<file path="src/rtl/seq_cmd_decoder.sv">
// Byte-stream command decoder feeding the sequence waveform generator.
// Frames SYNC/OPCODE/PAYLOAD/CHK, then holds mode and strobes ready flags for a fixed window.
//
// state    | meaning
// ---------+--------------------------------------------------------------
// HUNT     | waiting for SYNC_BYTE, other bytes dropped silently
// OPCODE   | expecting opcode byte
// PAYLOAD  | shifting payload bytes into holding register
// CHK      | expecting checksum byte
// EXEC     | frame accepted, mode and data registered this cycle
// STROBE   | flags high for STROBE_LEN cycles, then one flag-low hold cycle
module seq_cmd_decoder #(
  parameter logic [7:0] SYNC_BYTE    = 8'hA5,
  parameter int         STROBE_LEN   = 4,
  parameter int         TIMEOUT      = 50000,
  parameter logic [7:0] M_IDLE       = 8'h00,
  parameter logic [7:0] M_CMD_ARM    = 8'h01,
  parameter logic [7:0] M_SET_PERIOD = 8'h02,
  parameter logic [7:0] M_LOAD       = 8'h03,
  parameter logic [7:0] M_STOP       = 8'h04
) (
  input  logic        iCLK,
  input  logic        iNRST,
  input  logic [7:0]  iRX_DATA,
  input  logic        iRX_VALID,
  output logic [7:0]  oCTRL_MODE,
  output logic        oFLAG_TIME_READY,
  output logic        oFLAG_CH_VAL_READY,
  output logic [7:0]  oDATA_CHANNEL,
  output logic [47:0] oDATA_TIME,
  output logic        oDATA_CH_VAL,
  output logic        oBUSY,
  output logic        oERR_PULSE,
  output logic [2:0]  oERR_CODE,
  output logic [7:0]  oERR_COUNT
);

  localparam logic [7:0]  OP_ARM   = 8'h01;
  localparam logic [7:0]  OP_SET   = 8'h02;
  localparam logic [7:0]  OP_LOAD  = 8'h03;
  localparam logic [7:0]  OP_STOP  = 8'h04;
  localparam logic [2:0]  ERR_CHK  = 3'd1;
  localparam logic [2:0]  ERR_OP   = 3'd2;
  localparam logic [2:0]  ERR_OVR  = 3'd3;
  localparam logic [2:0]  ERR_TO   = 3'd4;
  localparam logic [3:0]  STB_LOAD = 4'(STROBE_LEN);
  localparam logic [15:0] TO_LIMIT = 16'(TIMEOUT);

  typedef enum logic [2:0] {
    S_HUNT, S_OPCODE, S_PAYLOAD, S_CHK, S_EXEC, S_STROBE
  } state_t;

  state_t       r_state;
  state_t       w_next;
  logic [7:0]   r_op;
  logic [7:0]   r_chk;
  logic [63:0]  r_shift;
  logic [3:0]   r_pay_cnt;
  logic [15:0]  r_to_cnt;
  logic [3:0]   r_stb_cnt;
  logic         w_err;
  logic [2:0]   w_err_code;
  logic         w_frame_ok;
  logic         w_timeout;
  logic         w_in_frame;

  assign w_in_frame = (r_state == S_OPCODE) || (r_state == S_PAYLOAD) || (r_state == S_CHK);
  // A byte landing in the terminal-count cycle wins over the timeout.
  assign w_timeout  = (r_to_cnt == TO_LIMIT) && !iRX_VALID;
  assign oBUSY      = (r_state != S_HUNT);

  always_ff @(posedge iCLK or negedge iNRST) begin
    if (!iNRST) r_state <= S_HUNT;
    else        r_state <= w_next;
  end

  always_comb begin
    w_next     = r_state;
    w_err      = 1'b0;
    w_err_code = 3'd0;
    w_frame_ok = 1'b0;
    case (r_state)
      S_HUNT: begin
        if (iRX_VALID && (iRX_DATA == SYNC_BYTE)) w_next = S_OPCODE;
      end
      S_OPCODE: begin
        if (iRX_VALID) begin
          if ((iRX_DATA == OP_ARM) || (iRX_DATA == OP_STOP)) begin
            w_next = S_CHK;
          end else if ((iRX_DATA == OP_SET) || (iRX_DATA == OP_LOAD)) begin
            w_next = S_PAYLOAD;
          end else begin
            w_err      = 1'b1;
            w_err_code = ERR_OP;
            w_next     = S_HUNT;
          end
        end else if (w_timeout) begin
          w_err      = 1'b1;
          w_err_code = ERR_TO;
          w_next     = S_HUNT;
        end
      end
      S_PAYLOAD: begin
        if (iRX_VALID) begin
          if (r_pay_cnt == 4'd1) w_next = S_CHK;
        end else if (w_timeout) begin
          w_err      = 1'b1;
          w_err_code = ERR_TO;
          w_next     = S_HUNT;
        end
      end
      S_CHK: begin
        if (iRX_VALID) begin
          if (iRX_DATA == r_chk) begin
            w_frame_ok = 1'b1;
            w_next     = S_EXEC;
          end else begin
            w_err      = 1'b1;
            w_err_code = ERR_CHK;
            w_next     = S_HUNT;
          end
        end else if (w_timeout) begin
          w_err      = 1'b1;
          w_err_code = ERR_TO;
          w_next     = S_HUNT;
        end
      end
      S_EXEC: begin
        w_next = S_STROBE;
        if (iRX_VALID) begin
          w_err      = 1'b1;
          w_err_code = ERR_OVR;
        end
      end
      S_STROBE: begin
        if (r_stb_cnt == 4'd0) w_next = S_HUNT;
        if (iRX_VALID) begin
          w_err      = 1'b1;
          w_err_code = ERR_OVR;
        end
      end
      default: w_next = S_HUNT;
    endcase
  end

  always_ff @(posedge iCLK or negedge iNRST) begin
    if (!iNRST) begin
      r_op               <= '0;
      r_chk              <= '0;
      r_shift            <= '0;
      r_pay_cnt          <= '0;
      r_to_cnt           <= '0;
      r_stb_cnt          <= '0;
      oCTRL_MODE         <= M_IDLE;
      oFLAG_TIME_READY   <= 1'b0;
      oFLAG_CH_VAL_READY <= 1'b0;
      oDATA_CHANNEL      <= '0;
      oDATA_TIME         <= '0;
      oDATA_CH_VAL       <= 1'b0;
      oERR_PULSE         <= 1'b0;
      oERR_CODE          <= '0;
      oERR_COUNT         <= '0;
    end else begin
      if (w_in_frame && !iRX_VALID && (w_next == r_state)) r_to_cnt <= r_to_cnt + 16'd1;
      else                                                  r_to_cnt <= '0;

      case (r_state)
        S_HUNT: r_chk <= '0;
        S_OPCODE: begin
          if (iRX_VALID) begin
            r_op      <= iRX_DATA;
            r_chk     <= iRX_DATA;
            r_pay_cnt <= (iRX_DATA == OP_SET) ? 4'd6 : 4'd8;
          end
        end
        S_PAYLOAD: begin
          if (iRX_VALID) begin
            r_chk     <= r_chk ^ iRX_DATA;
            r_shift   <= {r_shift[55:0], iRX_DATA};
            r_pay_cnt <= r_pay_cnt - 4'd1;
          end
        end
        S_EXEC: begin
          r_stb_cnt          <= STB_LOAD;
          oFLAG_TIME_READY   <= (r_op == OP_SET) || (r_op == OP_LOAD);
          oFLAG_CH_VAL_READY <= (r_op == OP_LOAD);
        end
        S_STROBE: begin
          if (r_stb_cnt != 4'd0) begin
            r_stb_cnt <= r_stb_cnt - 4'd1;
            if (r_stb_cnt == 4'd1) begin
              oFLAG_TIME_READY   <= 1'b0;
              oFLAG_CH_VAL_READY <= 1'b0;
            end
          end else begin
            oCTRL_MODE <= M_IDLE;
          end
        end
        default: ;
      endcase

      // LOAD payload: channel, 6 time bytes MSB first, value byte (bit0 only).
      if (w_frame_ok) begin
        case (r_op)
          OP_ARM:  oCTRL_MODE <= M_CMD_ARM;
          OP_STOP: oCTRL_MODE <= M_STOP;
          OP_SET: begin
            oCTRL_MODE <= M_SET_PERIOD;
            oDATA_TIME <= r_shift[47:0];
          end
          OP_LOAD: begin
            oCTRL_MODE    <= M_LOAD;
            oDATA_CHANNEL <= r_shift[63:56];
            oDATA_TIME    <= r_shift[55:8];
            oDATA_CH_VAL  <= r_shift[0];
          end
          default: oCTRL_MODE <= M_IDLE;
        endcase
      end

      oERR_PULSE <= w_err;
      if (w_err) begin
        oERR_CODE <= w_err_code;
        if (oERR_COUNT != 8'hFF) oERR_COUNT <= oERR_COUNT + 8'd1;
      end
    end
  end

endmodule

</file>
<file path="config.mk">
export PLATFORM = asap7
export DESIGN_NAME = seq_cmd_decoder
export DESIGN_NICKNAME = d
export VERILOG_FILES = /design/src/rtl/seq_cmd_decoder.sv
export SDC_FILE = /design/constraint.sdc
export NUM_CORES = 1
export LEC_CHECK = 0
export BUFFER_PORTS_ARGS = -buffer_cell BUFx2_ASAP7_75t_R
export CAP_MARGIN = 30
export CORE_ASPECT_RATIO = 1.2
export CORE_UTILIZATION = 60
export CORNER = BC
export DETAILED_ROUTE_END_ITERATION = 8
export GPL_TIMING_DRIVEN = 0
export PLACE_DENSITY = 0.89
export REMOVE_ABC_BUFFERS = 1
export SYNTH_ARGS = -nofsm -noshare
export SYNTH_HDL_FRONTEND = slang
export SYNTH_SLANG_ARGS = --single-unit
</file>
<file path="constraint.sdc">
# times in ps, capacitances in fF
create_clock -name iCLK -period 275 [get_ports iCLK]
set_input_delay 55 -clock iCLK [delete_from_list [all_inputs] [get_ports iCLK]]
set_output_delay 55 -clock iCLK [all_outputs]
set_load 10 [all_outputs]
</file>
# [After elaboration in Yosys (flattened, before gate mapping)]
# Cells that the tools add are included.
[op_classes] n_addsub=4 eq_ne=25 mux=51 bitwise_logic=1 n_reduce_logical=30
[ops] cell="case mux 48 bit (2 select lines)" n=1
[ops] cell="2-to-1 mux 8 bit" n=5
[ops] cell="2-to-1 mux 3 bit" n=12
[ops] cell="== test 8 x 2 -> 1 bit, second input constant" n=4
[ops] cell="case mux 3 bit (4 select lines)" n=2
[ops] cell="case mux 8 bit (3 select lines)" n=1
[ops] cell="case mux 3 bit (6 select lines)" n=1
[ops] cell="adder 16 x 1 -> 16 bit, second input constant" n=1
[ops] cell="== test 16 bit, second input constant" n=1
[ops] cell="== test 8 x 1 -> 1 bit, second input constant" n=2
[ops] cell="== test 8 x 3 -> 1 bit, second input constant" n=2
[ops] cell="2-to-1 mux 16 bit" n=1
[ops] cell="2-to-1 mux 4 bit" n=4
[ops] cell="case mux 4 bit (2 select lines)" n=2
[ops] cell="2-to-1 mux 1 bit" n=14
[ops] cell="AND reduction 2 bit" n=7
[ops] cell="2-to-1 mux 2 bit" n=5
[ops] cell="!= test 2 bit, second input constant" n=5
[ops] cell="AND reduction 3 bit" n=3
[ops] cell="adder 8 x 1 -> 8 bit, second input constant" n=1
[ops] cell="== test 4 x 1 -> 1 bit, second input constant" n=2
[ops] cell="== test 8 bit" n=1
[ops] cell="== test 8 bit, second input constant" n=1
[ops] cell="!= test 8 bit, second input constant" n=1
[ops] cell="17 further kinds" n=32
[totals] reg_bits=186 in_bits=11 output_inout_bits=80 elab_cells=127

# [Logic depth before layout (Yosys ltp)]
# Gate-level depths: netlist of the first run.
[depth] word_depth=9 depth_mapped=9 ltp_nobuf=6

# [Worst setup path after synthesis of the first run]
# OpenSTA, ideal clock, no wires.
[synth_path] path_type="input -> register" start="input port iRX_DATA[5]" end="register oDATA_CHANNEL[0]" arrival_ps=220.2 setup_slack_ps=40.0 path_stages=8 cell_sequence="BUFx3 -> XOR2x2 -> AND4x1 -> AND4x2 -> AND3x1 -> BUFx6f -> BUFx12f -> OA21x2"
[synth_between] elab_chain_cells=5
[synth_rtl] element="from (decl)" line="24" rtl="input logic [7:0] iRX_DATA,"
[synth_rtl] element="== test 8 bit" line="114" rtl="if (iRX_DATA == r_chk) begin"
[synth_rtl] element="2-to-1 mux 1 bit" line="114"
[synth_rtl] element="2-to-1 mux 1 bit" line="113" rtl="if (iRX_VALID) begin"
[synth_rtl] element="2-to-1 mux 1 bit" line="82" rtl="case (r_state)"
[synth_rtl] element="AND reduction 2 bit (no source line)"
[synth_rtl] element="to (signal assigned)" line="213" rtl="oDATA_CHANNEL <= r_shift[63:56];"
[synth_rtl] element="to (decl)" line="29" rtl="output logic [7:0] oDATA_CHANNEL,"
# No other way between the ends.
# A chain may end at the register's enable or synchronous reset.

# [Worst setup path in the final report of the first run]
[layout_path] start="register r_chk[0]" end="register oDATA_TIME[34]"
[layout_between] elab_chain_cells=5
[layout_rtl] element="from (decl)" line="56" rtl="logic [7:0] r_chk;"
[layout_rtl] element="from (signal assigned)" line="172" rtl="r_chk <= iRX_DATA;"
[layout_rtl] element="from (signal assigned)" line="178" rtl="r_chk <= r_chk ^ iRX_DATA;"
[layout_rtl] element="== test 8 bit" line="114"
[layout_rtl] element="2-to-1 mux 1 bit" line="114"
[layout_rtl] element="2-to-1 mux 1 bit" line="113"
[layout_rtl] element="2-to-1 mux 1 bit" line="82"
[layout_rtl] element="AND reduction 2 bit (no source line)"
[layout_rtl] element="to (signal assigned)" line="209" rtl="oDATA_TIME <= r_shift[47:0];"
[layout_rtl] element="to (signal assigned)" line="214" rtl="oDATA_TIME <= r_shift[55:8];"
[layout_rtl] element="to (decl)" line="30" rtl="output logic [47:0] oDATA_TIME,"
# No other way between the ends.

==> results of run 1 <==
==> logic make-up after synthesis <==
| kind of cell | Yosys count | share of synthesized area, % |
|---|---|---|
| other cells | 2 | 0.0641 |
| xor+xnor | 20 | 2.39 |
| compound gates | 256 | 20.2 |
| flops | 181 | 50.3 |
| simple gates | 295 | 19.6 |
| buf+inv | 167 | 7.44 |
==> layer usage <==
metal | wire, um | GRT usage (%) | up-vias
M1 | - | - | 3295
M2 | 800 | 22.8 | 4899
M3 | 1270 | 21.4 | 556
M4 | 245 | 2.88 | 62
M5 | 44 | 2.06 | 0
M6 | 0 | 0 | 0
M7 | 0 | 0 | -
==> power groups by stage <==
| stage | Clock, mW | Combinational, mW | Sequential (mW) |
|---|---|---|---|
| after floorplan | 0 | 0.0842 | 0.810 |
| after detailed placement | 0 | 0.127 | 0.812 |
| final | 0.844 | 0.129 | 0.793 |
| after global routing | 0.879 | 0.136 | 0.794 |
| after CTS | 0.850 | 0.127 | 0.793 |
| after global placement | 0 | 0.120 | 0.822 |
==> cells in the final DEF, fill, tap and decap left out, types with 13 or more instances in the layout <==
cell type,instances
DFFASRHQNx1_ASAP7_75t_R,181
TIEHIx1_ASAP7_75t_R,181
AND2x2_ASAP7_75t_R,116
AOI21x1_ASAP7_75t_R,109
INVx1_ASAP7_75t_R,107
BUFx2_ASAP7_75t_R,85
NOR2x1_ASAP7_75t_R,72
AO21x1_ASAP7_75t_R,58
OA21x2_ASAP7_75t_R,35
AO21x2_ASAP7_75t_R,30
NAND2x1_ASAP7_75t_R,22
AND3x1_ASAP7_75t_R,22
OR3x1_ASAP7_75t_R,17
XOR2x2_ASAP7_75t_R,16
BUFx10_ASAP7_75t_R,16
AND4x1_ASAP7_75t_R,13
==> area by class of cell <==
type                    instances  share of cell area [%]
well taps                     120                    2.21
inverters                     110                    3.08
multi-input cells             572                    36.6
tie cells                     186                    5.14
repair buffers                100                    5.83
clock buffers                  20                    2.47
flip-flops and latches        181                    43.3
clock inverters                12                    1.34
==> sequential cells by signal, indices dropped and copies added, names as in the netlist, 3 cells and up <==
register and count:
oERR_COUNT 8, r_state 3, oCTRL_MODE 3, r_stb_cnt 4
oERR_CODE 3, r_chk 8, r_op 8, oDATA_CHANNEL 8
r_pay_cnt 4, r_shift 64, oDATA_TIME 48, r_to_cnt 16
==> how the worst min path moves through the flow <==
stage / start / end
2_1_floorplan: oERR_CODE[1] / oERR_CODE[1]
5_1_grt: iNRST / r_shift[43]
3_5_place_dp: oERR_CODE[1] / oERR_CODE[1]
6_report: iNRST / r_shift[43]
4_1_cts: iNRST / oDATA_TIME[35]
3_3_place_gp: oFLAG_TIME_READY / oFLAG_TIME_READY
==> per-stage QoR <==
step | utilization [%] | area, um^2 | cells | setup TNS, ps
finish | 71.2 | 158 | 1301 | 0
detailed placement | 68.1 | 151 | 1260 | -2803
CTS | 71.2 | 158 | 1301 | 0
floorplan | - | 139 | 1048 | -3968
global route | 71.2 | 158 | 1301 | 0
global placement | 67.0 | 149 | 1253 | -11151
==> repair_timing <==
action,in CTS,in global routing
setup endpoints to repair,80,0
hold buffers,0,0
setup buffers,8,0
resized for setup,5,0
==> impl_metrics.json, run 1 <==
{
  "share_of_post_route_cells_with_drive_strength_above_1_pct": 29.9,
  "io-pin-count": 91,
  "synthesis.instances": 921,
  "firstDrtPassIters": 4,
  "asyncSetResetFlopFracSynth_pct": 100,
  "final.min_clock_period_ps": 272,
  "yosysMostFrequentCell": "DFFASRHQNx1_ASAP7_75t_R",
  "synthDistinctLibCells": 39,
  "antenna_violating_nets_post_route": 0,
  "mappedNetlistArea_um2": 136,
  "synth_top_cell_by_area": "DFFASRHQNx1_ASAP7_75t_R",
  "rows": 60,
  "worst_ep_required_time_ps": 332,
  "fin_hold_ws_ps": 5.78,
  "hold_violations": 0,
  "tritoncts_num_sinks": 181,
  "clkTransAtPathRegs_ps": 14,
  "clock.fmax_ghz": 3.67,
  "switching_fraction_pct": 29.4,
  "timing.clock.skew_ps": 4.92,
  "numPortBuffers": 85,
  "p_clk_share_pct": 47.8,
  "insertedDiodeCount": 0,
  "synth.avg_cell_area_um2": 0.148,
  "post_synthesis_register_bit_count": 181,
  "run_status": "finished clean",
  "finalSetupViolations": 0,
  "r2r_start": "r_chk[0]",
  "global_router_s_overall_resource_usage_pct": 10.0,
  "worst_skew_pair.late_latency_ps": 64,
  "grt_start_max_net_pins": 98,
  "vias": 8812,
  "total_cts_buffers": 17,
  "final-seq-area_um2": 68.6,
  "fill_count": 1087,
  "grt_remaining_overflow": 0,
  "fp.dieW_um": 15.8,
  "flow.area_growth_from_synthesis_pct": 16.1,
  "final_min_period_over_clock_period_pct": 99.0,
  "hp-class": "in2async",
  "critical_path.max_stage_delay_ps": 50,
  "critical_path.startpoint": "r_chk[0]",
  "finalWorstSetupSlack_ps": 2.89,
  "wl_mm": 2.36,
  "cap_viol_max_count": 0,
  "coreArea_um2": 222,
  "cp_slowest_cell": "DFFASRHQNx1_ASAP7_75t_R",
  "remaining_drc_errors": 0,
  "timing.critical_path.arrival_ps": 329,
  "timing_max_transition_violations_final": 0,
  "netlist.area_leader.share_pct": 50.3,
  "main_synth_ff_type": "DFFASRHQNx1_ASAP7_75t_R",
  "worstSetupPathDepth": 6,
  "num-nets-final": 1179,
  "post_drt_wl_per_cell_um": 1.81,
  "share_seq_of_total_power_pct": 44.9,
  "worst_setup_path_endpoint": "oDATA_TIME[34]",
  "setup.reg_to_reg.worst_slack_ps": 3,
  "p_int_mw": 1.25,
  "yosys_warnings": 1,
  "list_of_most_frequent_post_synthesis_cells": "181 x DFFASRHQNx1_ASAP7_75t_R, 116 x AND2x2_ASAP7_75t_R, 109 x AOI21x1_ASAP7_75t_R, 109 x INVx1_ASAP7_75t_R, 72 x NOR2x1_ASAP7_75t_R",
  "critical_path_peak_fanout": 97,
  "vdd_drop_max_v": 0.00568,
  "grt_pass1_vias": 8394,
  "dp_hpwl_mm": 1.57,
  "ctsRootBufferMaster": "BUFx4_ASAP7_75t_R",
  "place_ws_ps": -60.5,
  "reg2regPathDepth": 6,
  "rsz_0062_raised_after_global_routing": "false",
  "leakagePower_nw": 97.5,
  "die_area_um2": 292,
  "power_mw": 1.77,
  "cts_tree": "done",
  "r2r_end": "oDATA_TIME[34]",
  "cp_capture_type": "register",
  "critPathLaunchType": "register",
  "ctsHtreeMaxLevel": 4,
  "start_util_pct": 61.4,
  "gp_congestion": 0.548,
  "critical-path-top-delay-family": "simple AND/OR/NAND/NOR gates",
  "grt_pass1_wl_mm": 3.92,
  "worstMarginPinSlew_ps": 172,
  "synth.yosys.seq_area_share_pct": 50.3,
  "max-clock-path-buffers": 2,
  "comb_power_share_pct": 7.3,
  "detail_route.iter0.violations": 399,
  "multiInputGateArea_um2": 57.9,
  "synth_top_cells_by_area": "DFFASRHQNx1_ASAP7_75t_R 50%, AOI21x1_ASAP7_75t_R 9.3%, AND2x2_ASAP7_75t_R 7.4%",
  "crit_chain": "XOR2x2 -> AND4x1 -> AND4x2 -> AND2x6 -> NOR2x1 -> AO21x2",
  "areal_power_density_over_the_cells_nw_per_um2": 11200,
  "drt-vias-per-instance": 6.77,
  "switchingPower_mw": 0.519,
  "critical_path.n_buffers_inverters": 0,
  "relSlewSlack_pct": 46.3,
  "criticalPathCategory": "reg2reg",
  "die_h_um": 18.5
}
Note: power is estimated with default switching activity, not from simulation.
==> inputs of run 2 (changes only) <==
--- a/config.mk
+++ b/config.mk
@@ -11,7 +11,7 @@
 export CORE_UTILIZATION = 60
 export CORNER = BC
 export DETAILED_ROUTE_END_ITERATION = 8
-export GPL_TIMING_DRIVEN = 0
+export GPL_TIMING_DRIVEN = 1
 export PLACE_DENSITY = 0.89
 export REMOVE_ABC_BUFFERS = 1
 export SYNTH_ARGS = -nofsm -noshare
==> impl_metrics.json, run 2 (synthesis results as in run 1) <==
{
  "grt_remaining_overflow": 0,
  "worst_setup_path_endpoint": "oBUSY",
  "reg2regPathDepth": 7,
  "total_cts_buffers": 17,
  "worstSetupPathDepth": 4,
  "antenna_violating_nets_post_route": 0,
  "final-seq-area_um2": 68.6,
  "cts_tree": "done",
  "wl_mm": 2.36,
  "fill_count": 1046,
  "timing.clock.skew_ps": 5.06,
  "worstMarginPinSlew_ps": 104,
  "detailed_place.area_um2": 153,
  "dp_hpwl_mm": 1.67,
  "rsz_0062_raised_after_global_routing": "false",
  "vias": 8813,
  "utilization_pct": 71.8,
  "cp_capture_type": "output pin",
  "tritoncts_num_sinks": 181,
  "grt_start_max_net_pins": 76,
  "worst_ep_required_time_ps": 220,
  "global_router_s_overall_resource_usage_pct": 10.2,
  "flow.area_growth_from_synthesis_pct": 17.0,
  "largestRegisters": "r_shift x64, oDATA_TIME x48, r_to_cnt x16",
  "max-clock-path-buffers": 2,
  "hold_violations": 0,
  "start_util_pct": 61.4,
  "ctsRootBufferMaster": "BUFx4_ASAP7_75t_R",
  "r2r_end": "r_to_cnt[9]",
  "run_status": "finished clean",
  "coreArea_um2": 222,
  "critPathLaunchType": "register",
  "crit_chain": "BUFx6f -> AND2x4 -> NAND2x1 -> BUFx2",
  "cell_count_post_placement": 1288,
  "place_ws_ps": 15.3,
  "power_mw": 1.77,
  "critical_path.startpoint": "r_state[0]",
  "remaining_drc_errors": 0,
  "firstDrtPassIters": 4,
  "ctsHtreeMaxLevel": 4,
  "relSlewSlack_pct": 67.6,
  "fin_hold_ws_ps": 9.54,
  "worst_skew_pair.late_latency_ps": 64,
  "timing.critical_path.arrival_ps": 208,
  "final_min_period_over_clock_period_pct": 95.8,
  "io-pin-count": 91,
  "multiInputGateArea_um2": 57.7,
  "cap_viol_max_count": 0,
  "criticalPathCategory": "reg2out",
  "numPortBuffers": 85,
  "share_of_post_route_cells_with_drive_strength_above_1_pct": 30.8,
  "die_h_um": 18.5,
  "fin_setup_tns_ps": 0,
  "critical_path.max_stage_delay_ps": 59,
  "max_flop_register": "r_shift",
  "detail_route.iter0.violations": 251,
  "finalWorstSetupSlack_ps": 11.6,
  "num-nets-final": 1199,
  "clock.fmax_ghz": 3.80,
  "rows": 60,
  "timing_max_transition_violations_final": 0,
  "r2r_start": "r_state[0]",
  "clkTransAtPathRegs_ps": 14,
  "grt_pass1_vias": 8269,
  "post_drt_wl_per_cell_um": 1.78,
  "final_cells": 1321,
  "insertedDiodeCount": 0,
  "most-common-layout-cells": "181 x DFFASRHQNx1_ASAP7_75t_R, 181 x TIEHIx1_ASAP7_75t_R, 116 x AND2x2_ASAP7_75t_R, 109 x INVx1_ASAP7_75t_R, 109 x AOI21x1_ASAP7_75t_R",
  "die_area_um2": 292,
  "fp.dieW_um": 15.8,
  "gp_congestion": 0.545,
  "final.min_clock_period_ps": 263,
  "stdcell_area_um2": 160,
  "leakagePower_nw": 96.6,
  "hp-class": "in2async",
  "critical-path-top-delay-family": "flip-flops",
  "areal_power_density_over_the_cells_nw_per_um2": 11100,
  "vdd_drop_max_v": 0.00534,
  "critical_path_peak_fanout": 15,
  "cp_slowest_cell": "DFFASRHQNx1_ASAP7_75t_R",
  "finalSetupViolations": 0,
  "critical_path.n_buffers_inverters": 2,
  "drt-vias-per-instance": 6.67,
  "setup.reg_to_reg.worst_slack_ps": 26,
  "largest_register_ff_count": 64,
  "grt_pass1_wl_mm": 3.98
}
## run 2: changes by cell type in the layout (fill, tap and decap cells not counted), sizes merged
cell | before | now
AND4 | 16 | 15
BUF | 120 | 139
CKINVDC | 4 | 8
INV | 118 | 116
## run 2: routing by layer
layer | wire length [um] | vias to the layer above | track usage [%]
M4 | 228 | 59 | 2.69
M3 | 1290 | 507 | 22.1
M6 | 0 | 0 | 0
M1 | - | 3335 | -
M5 | 39 | 0 | 1.93
M2 | 801 | 4912 | 23.3
M7 | 0 | - | 0
## run 2: worst min-delay path by stage
stage,from,end,cells past startpoint
after floorplan,oERR_CODE[1],oERR_CODE[1],1
after global placement,oFLAG_CH_VAL_READY,oFLAG_CH_VAL_READY,1
after detailed placement,oERR_CODE[1],oERR_CODE[1],1
after CTS,iNRST,oDATA_CHANNEL[3],2
after global routing,iNRST,oDATA_CHANNEL[3],2
final,iNRST,oDATA_CHANNEL[3],2
## run 2: layout make-up
cell class,instances,share of cell area [%]
clock inverters,14,1.99
flip-flops and latches,181,43.0
well taps,120,2.19
repair buffers,121,6.23
clock buffers,18,2.26
tie cells,186,5.10
inverters,110,3.03
multi-input cells,571,36.2
## run 2: power breakdown
part,switching [mW],internal (mW)
registers,0.0141,0.779
clock network,0.432,0.412
logic,0.0932,0.0375
total,0.540,1.23
## run 2: what timing repair did
action | 4_1_cts | 5_1_grt
hold buffers | 1 | 0
gates resized for setup | 0 | 0
endpoints found under the setup margin | 0 | 0
hold endpoints to repair | 18 | 0
setup buffers | 0 | 0
==> inputs of run 3 (changes only) <==
==> constraint.sdc (replaced) <==
# times in ps, capacitances in fF
create_clock -name iCLK -period 270 [get_ports iCLK]
set_input_delay 54 -clock iCLK [delete_from_list [all_inputs] [get_ports iCLK]]
set_output_delay 54 -clock iCLK [all_outputs]
set_load 10 [all_outputs]
==> impl_metrics.json, run 3 (synthesis results as in run 1) <==
{
  "run_status": "finished clean",
  "worst_setup_path_endpoint": "oBUSY",
  "share_of_post_route_cells_with_drive_strength_above_1_pct": 30.9,
  "cts_post_setup_buffers_inserted": 0,
  "vias": 8851,
  "largestRegisters": "r_shift x64, oDATA_TIME x48, r_to_cnt x16",
  "flow.area_growth_from_synthesis_pct": 16.4,
  "cts_hold_buffers": 0,
  "critical_path.n_buffers_inverters": 2,
  "tritoncts_num_sinks": 181,
  "coreArea_um2": 222,
  "critical_path.startpoint": "r_state[1]",
  "cp_capture_type": "output pin",
  "insertedDiodeCount": 0,
  "r2r_start": "r_to_cnt[1]",
  "firstDrtPassIters": 3,
  "share_seq_of_total_power_pct": 44.2,
  "relSlewSlack_pct": 57.7,
  "reg2regPathDepth": 6,
  "comb_power_share_pct": 7.3,
  "total_cts_buffers": 17,
  "final_min_period_over_clock_period_pct": 91.0,
  "clock.fmax_ghz": 4.07,
  "drt-vias-per-instance": 6.70,
  "fp.dieW_um": 15.8,
  "cts_tree": "done",
  "timing.clock.skew_ps": 4.50,
  "timing.critical_path.arrival_ps": 192,
  "criticalPathCategory": "reg2out",
  "detailed_place.area_um2": 153,
  "final.min_clock_period_ps": 246,
  "rsz_0062_raised_after_global_routing": "false",
  "r2r_end": "r_to_cnt[15]",
  "rows": 60,
  "detail_route.iter0.violations": 206,
  "wl_mm": 2.36,
  "fin_hold_ws_ps": 2.14,
  "worstSetupPathDepth": 4,
  "start_util_pct": 61.4,
  "areal_power_density_over_the_cells_nw_per_um2": 11500,
  "critical_path.max_stage_delay_ps": 43,
  "remaining_drc_errors": 0,
  "largest_register_ff_count": 64,
  "cap_viol_max_count": 0,
  "post_drt_wl_per_cell_um": 1.78,
  "global_router_s_overall_resource_usage_pct": 10.2,
  "grt_remaining_overflow": 0,
  "vdd_drop_max_v": 0.00531,
  "grt_pass1_wl_mm": 3.98,
  "numPortBuffers": 85,
  "cell_count_post_placement": 1290,
  "num-nets-final": 1200,
  "die_h_um": 18.5,
  "clkTransAtPathRegs_ps": 14,
  "switchingPower_mw": 0.512,
  "grt_pass1_vias": 8219,
  "worst_skew_pair.late_latency_ps": 64,
  "timing_max_transition_violations_final": 0,
  "critical-path-top-delay-family": "buffers and inverters",
  "io-pin-count": 91,
  "gp_congestion": 0.552,
  "setup.reg_to_reg.worst_slack_ps": 25,
  "ctsRootBufferMaster": "BUFx4_ASAP7_75t_R",
  "die_area_um2": 292,
  "p_clk_share_pct": 48.5,
  "worstMarginPinSlew_ps": 135,
  "worst_ep_required_time_ps": 216,
  "hp-class": "in2async",
  "fill_count": 1067,
  "antenna_violating_nets_post_route": 0,
  "switching_fraction_pct": 28.0,
  "cp_slowest_cell": "DFFASRHQNx1_ASAP7_75t_R",
  "stdcell_area_um2": 159,
  "max_flop_register": "r_shift",
  "hold_violations": 0,
  "final_cells": 1322,
  "crit_chain": "BUFx3 -> AND2x4 -> NAND2x1 -> BUFx2",
  "leakagePower_nw": 97.0,
  "critPathLaunchType": "register",
  "most-common-layout-cells": "181 x DFFASRHQNx1_ASAP7_75t_R, 181 x TIEHIx1_ASAP7_75t_R, 116 x AND2x2_ASAP7_75t_R, 109 x INVx1_ASAP7_75t_R, 109 x AOI21x1_ASAP7_75t_R",
  "postCtsResizedCells": 0,
  "p_int_mw": 1.32,
  "finalSetupViolations": 0,
  "dp_hpwl_mm": 1.70,
  "critical_path_peak_fanout": 11,
  "ctsHtreeMaxLevel": 4,
  "max-clock-path-buffers": 2,
  "grt_start_max_net_pins": 60
}
[run 3: cell types whose count changed in the layout (fill, tap and decap cells not counted)]
cell                      change
INVx5_ASAP7_75t_R             +4
INVx4_ASAP7_75t_R             -4
BUFx3_ASAP7_75t_R             +2
CKINVDCx8_ASAP7_75t_R         -2
BUFx8_ASAP7_75t_R             +2
CKINVDCx6p67_ASAP7_75t_R      -2
BUFx2_ASAP7_75t_R             -1
BUFx12_ASAP7_75t_R            +2
CKINVDCx5p33_ASAP7_75t_R      -2
INVx3_ASAP7_75t_R             +2
[run 3: worst min path at each step]
stage,depth (start not counted),start,slack [ps],to
2_1_floorplan,1,oERR_CODE[1],37,oERR_CODE[1]
5_1_grt,1,iNRST,0.8,oDATA_CHANNEL[0]
6_report,1,iNRST,2,oDATA_CHANNEL[0]
3_3_place_gp,1,oFLAG_TIME_READY,38,oFLAG_TIME_READY
3_5_place_dp,1,oFLAG_TIME_READY,39,oFLAG_TIME_READY
4_1_cts,1,iNRST,5,oDATA_CHANNEL[0]
[run 3: cell type report]
class	instances	area, um^2	area share [%]
flip-flops and latches	181	68.6	43.2
multi-input cells	571	57.7	36.4
repair buffers	122	10.0	6.33
tie cells	186	8.14	5.13
inverters	110	4.84	3.05
clock buffers	22	4.42	2.78
well taps	120	3.50	2.21
clock inverters	10	1.40	0.882
[run 3: power groups by stage]
stage | registers, mW | clock network, mW | logic [mW]
final | 0.808 | 0.887 | 0.134
after global routing | 0.808 | 0.920 | 0.142
after floorplan | 0.825 | 0 | 0.0857
after global placement | 0.827 | 0 | 0.131
after CTS | 0.808 | 0.891 | 0.133
after detailed placement | 0.827 | 0 | 0.133
[run 3: worst register-to-register path, stage by stage, from the launching register on]
cell	delay, ps
DFFASRHQNx1_ASAP7_75t_R	57
OR4x1_ASAP7_75t_R	46
OR3x1_ASAP7_75t_R	35
OR3x1_ASAP7_75t_R	30
OR3x1_ASAP7_75t_R	24
XOR2x2_ASAP7_75t_R	25
AND2x2_ASAP7_75t_R	14
[run 3: metal layers]
layer	GRT usage [%]	wire length (um)	share of wire (%)	vias up
M5	2.00	47	2.0	0
M6	0	0	0	0
M4	2.65	232	9.8	61
M1	-	-	-	3334
M7	0	0	0	-
M3	21.4	1270	54	530
M2	23.9	812	34	4926
[run 3: metrics by stage]
step,utilization [%],power [mW],setup slack [ps],TNS (ps)
floorplan,-,0.911,-127,-4457
global placement,68.8,0.959,16.7,0
detailed placement,68.8,0.960,16.2,0
CTS,71.4,1.83,21.8,0
global route,71.4,1.87,16.8,0
finish,71.4,1.83,24.3,0
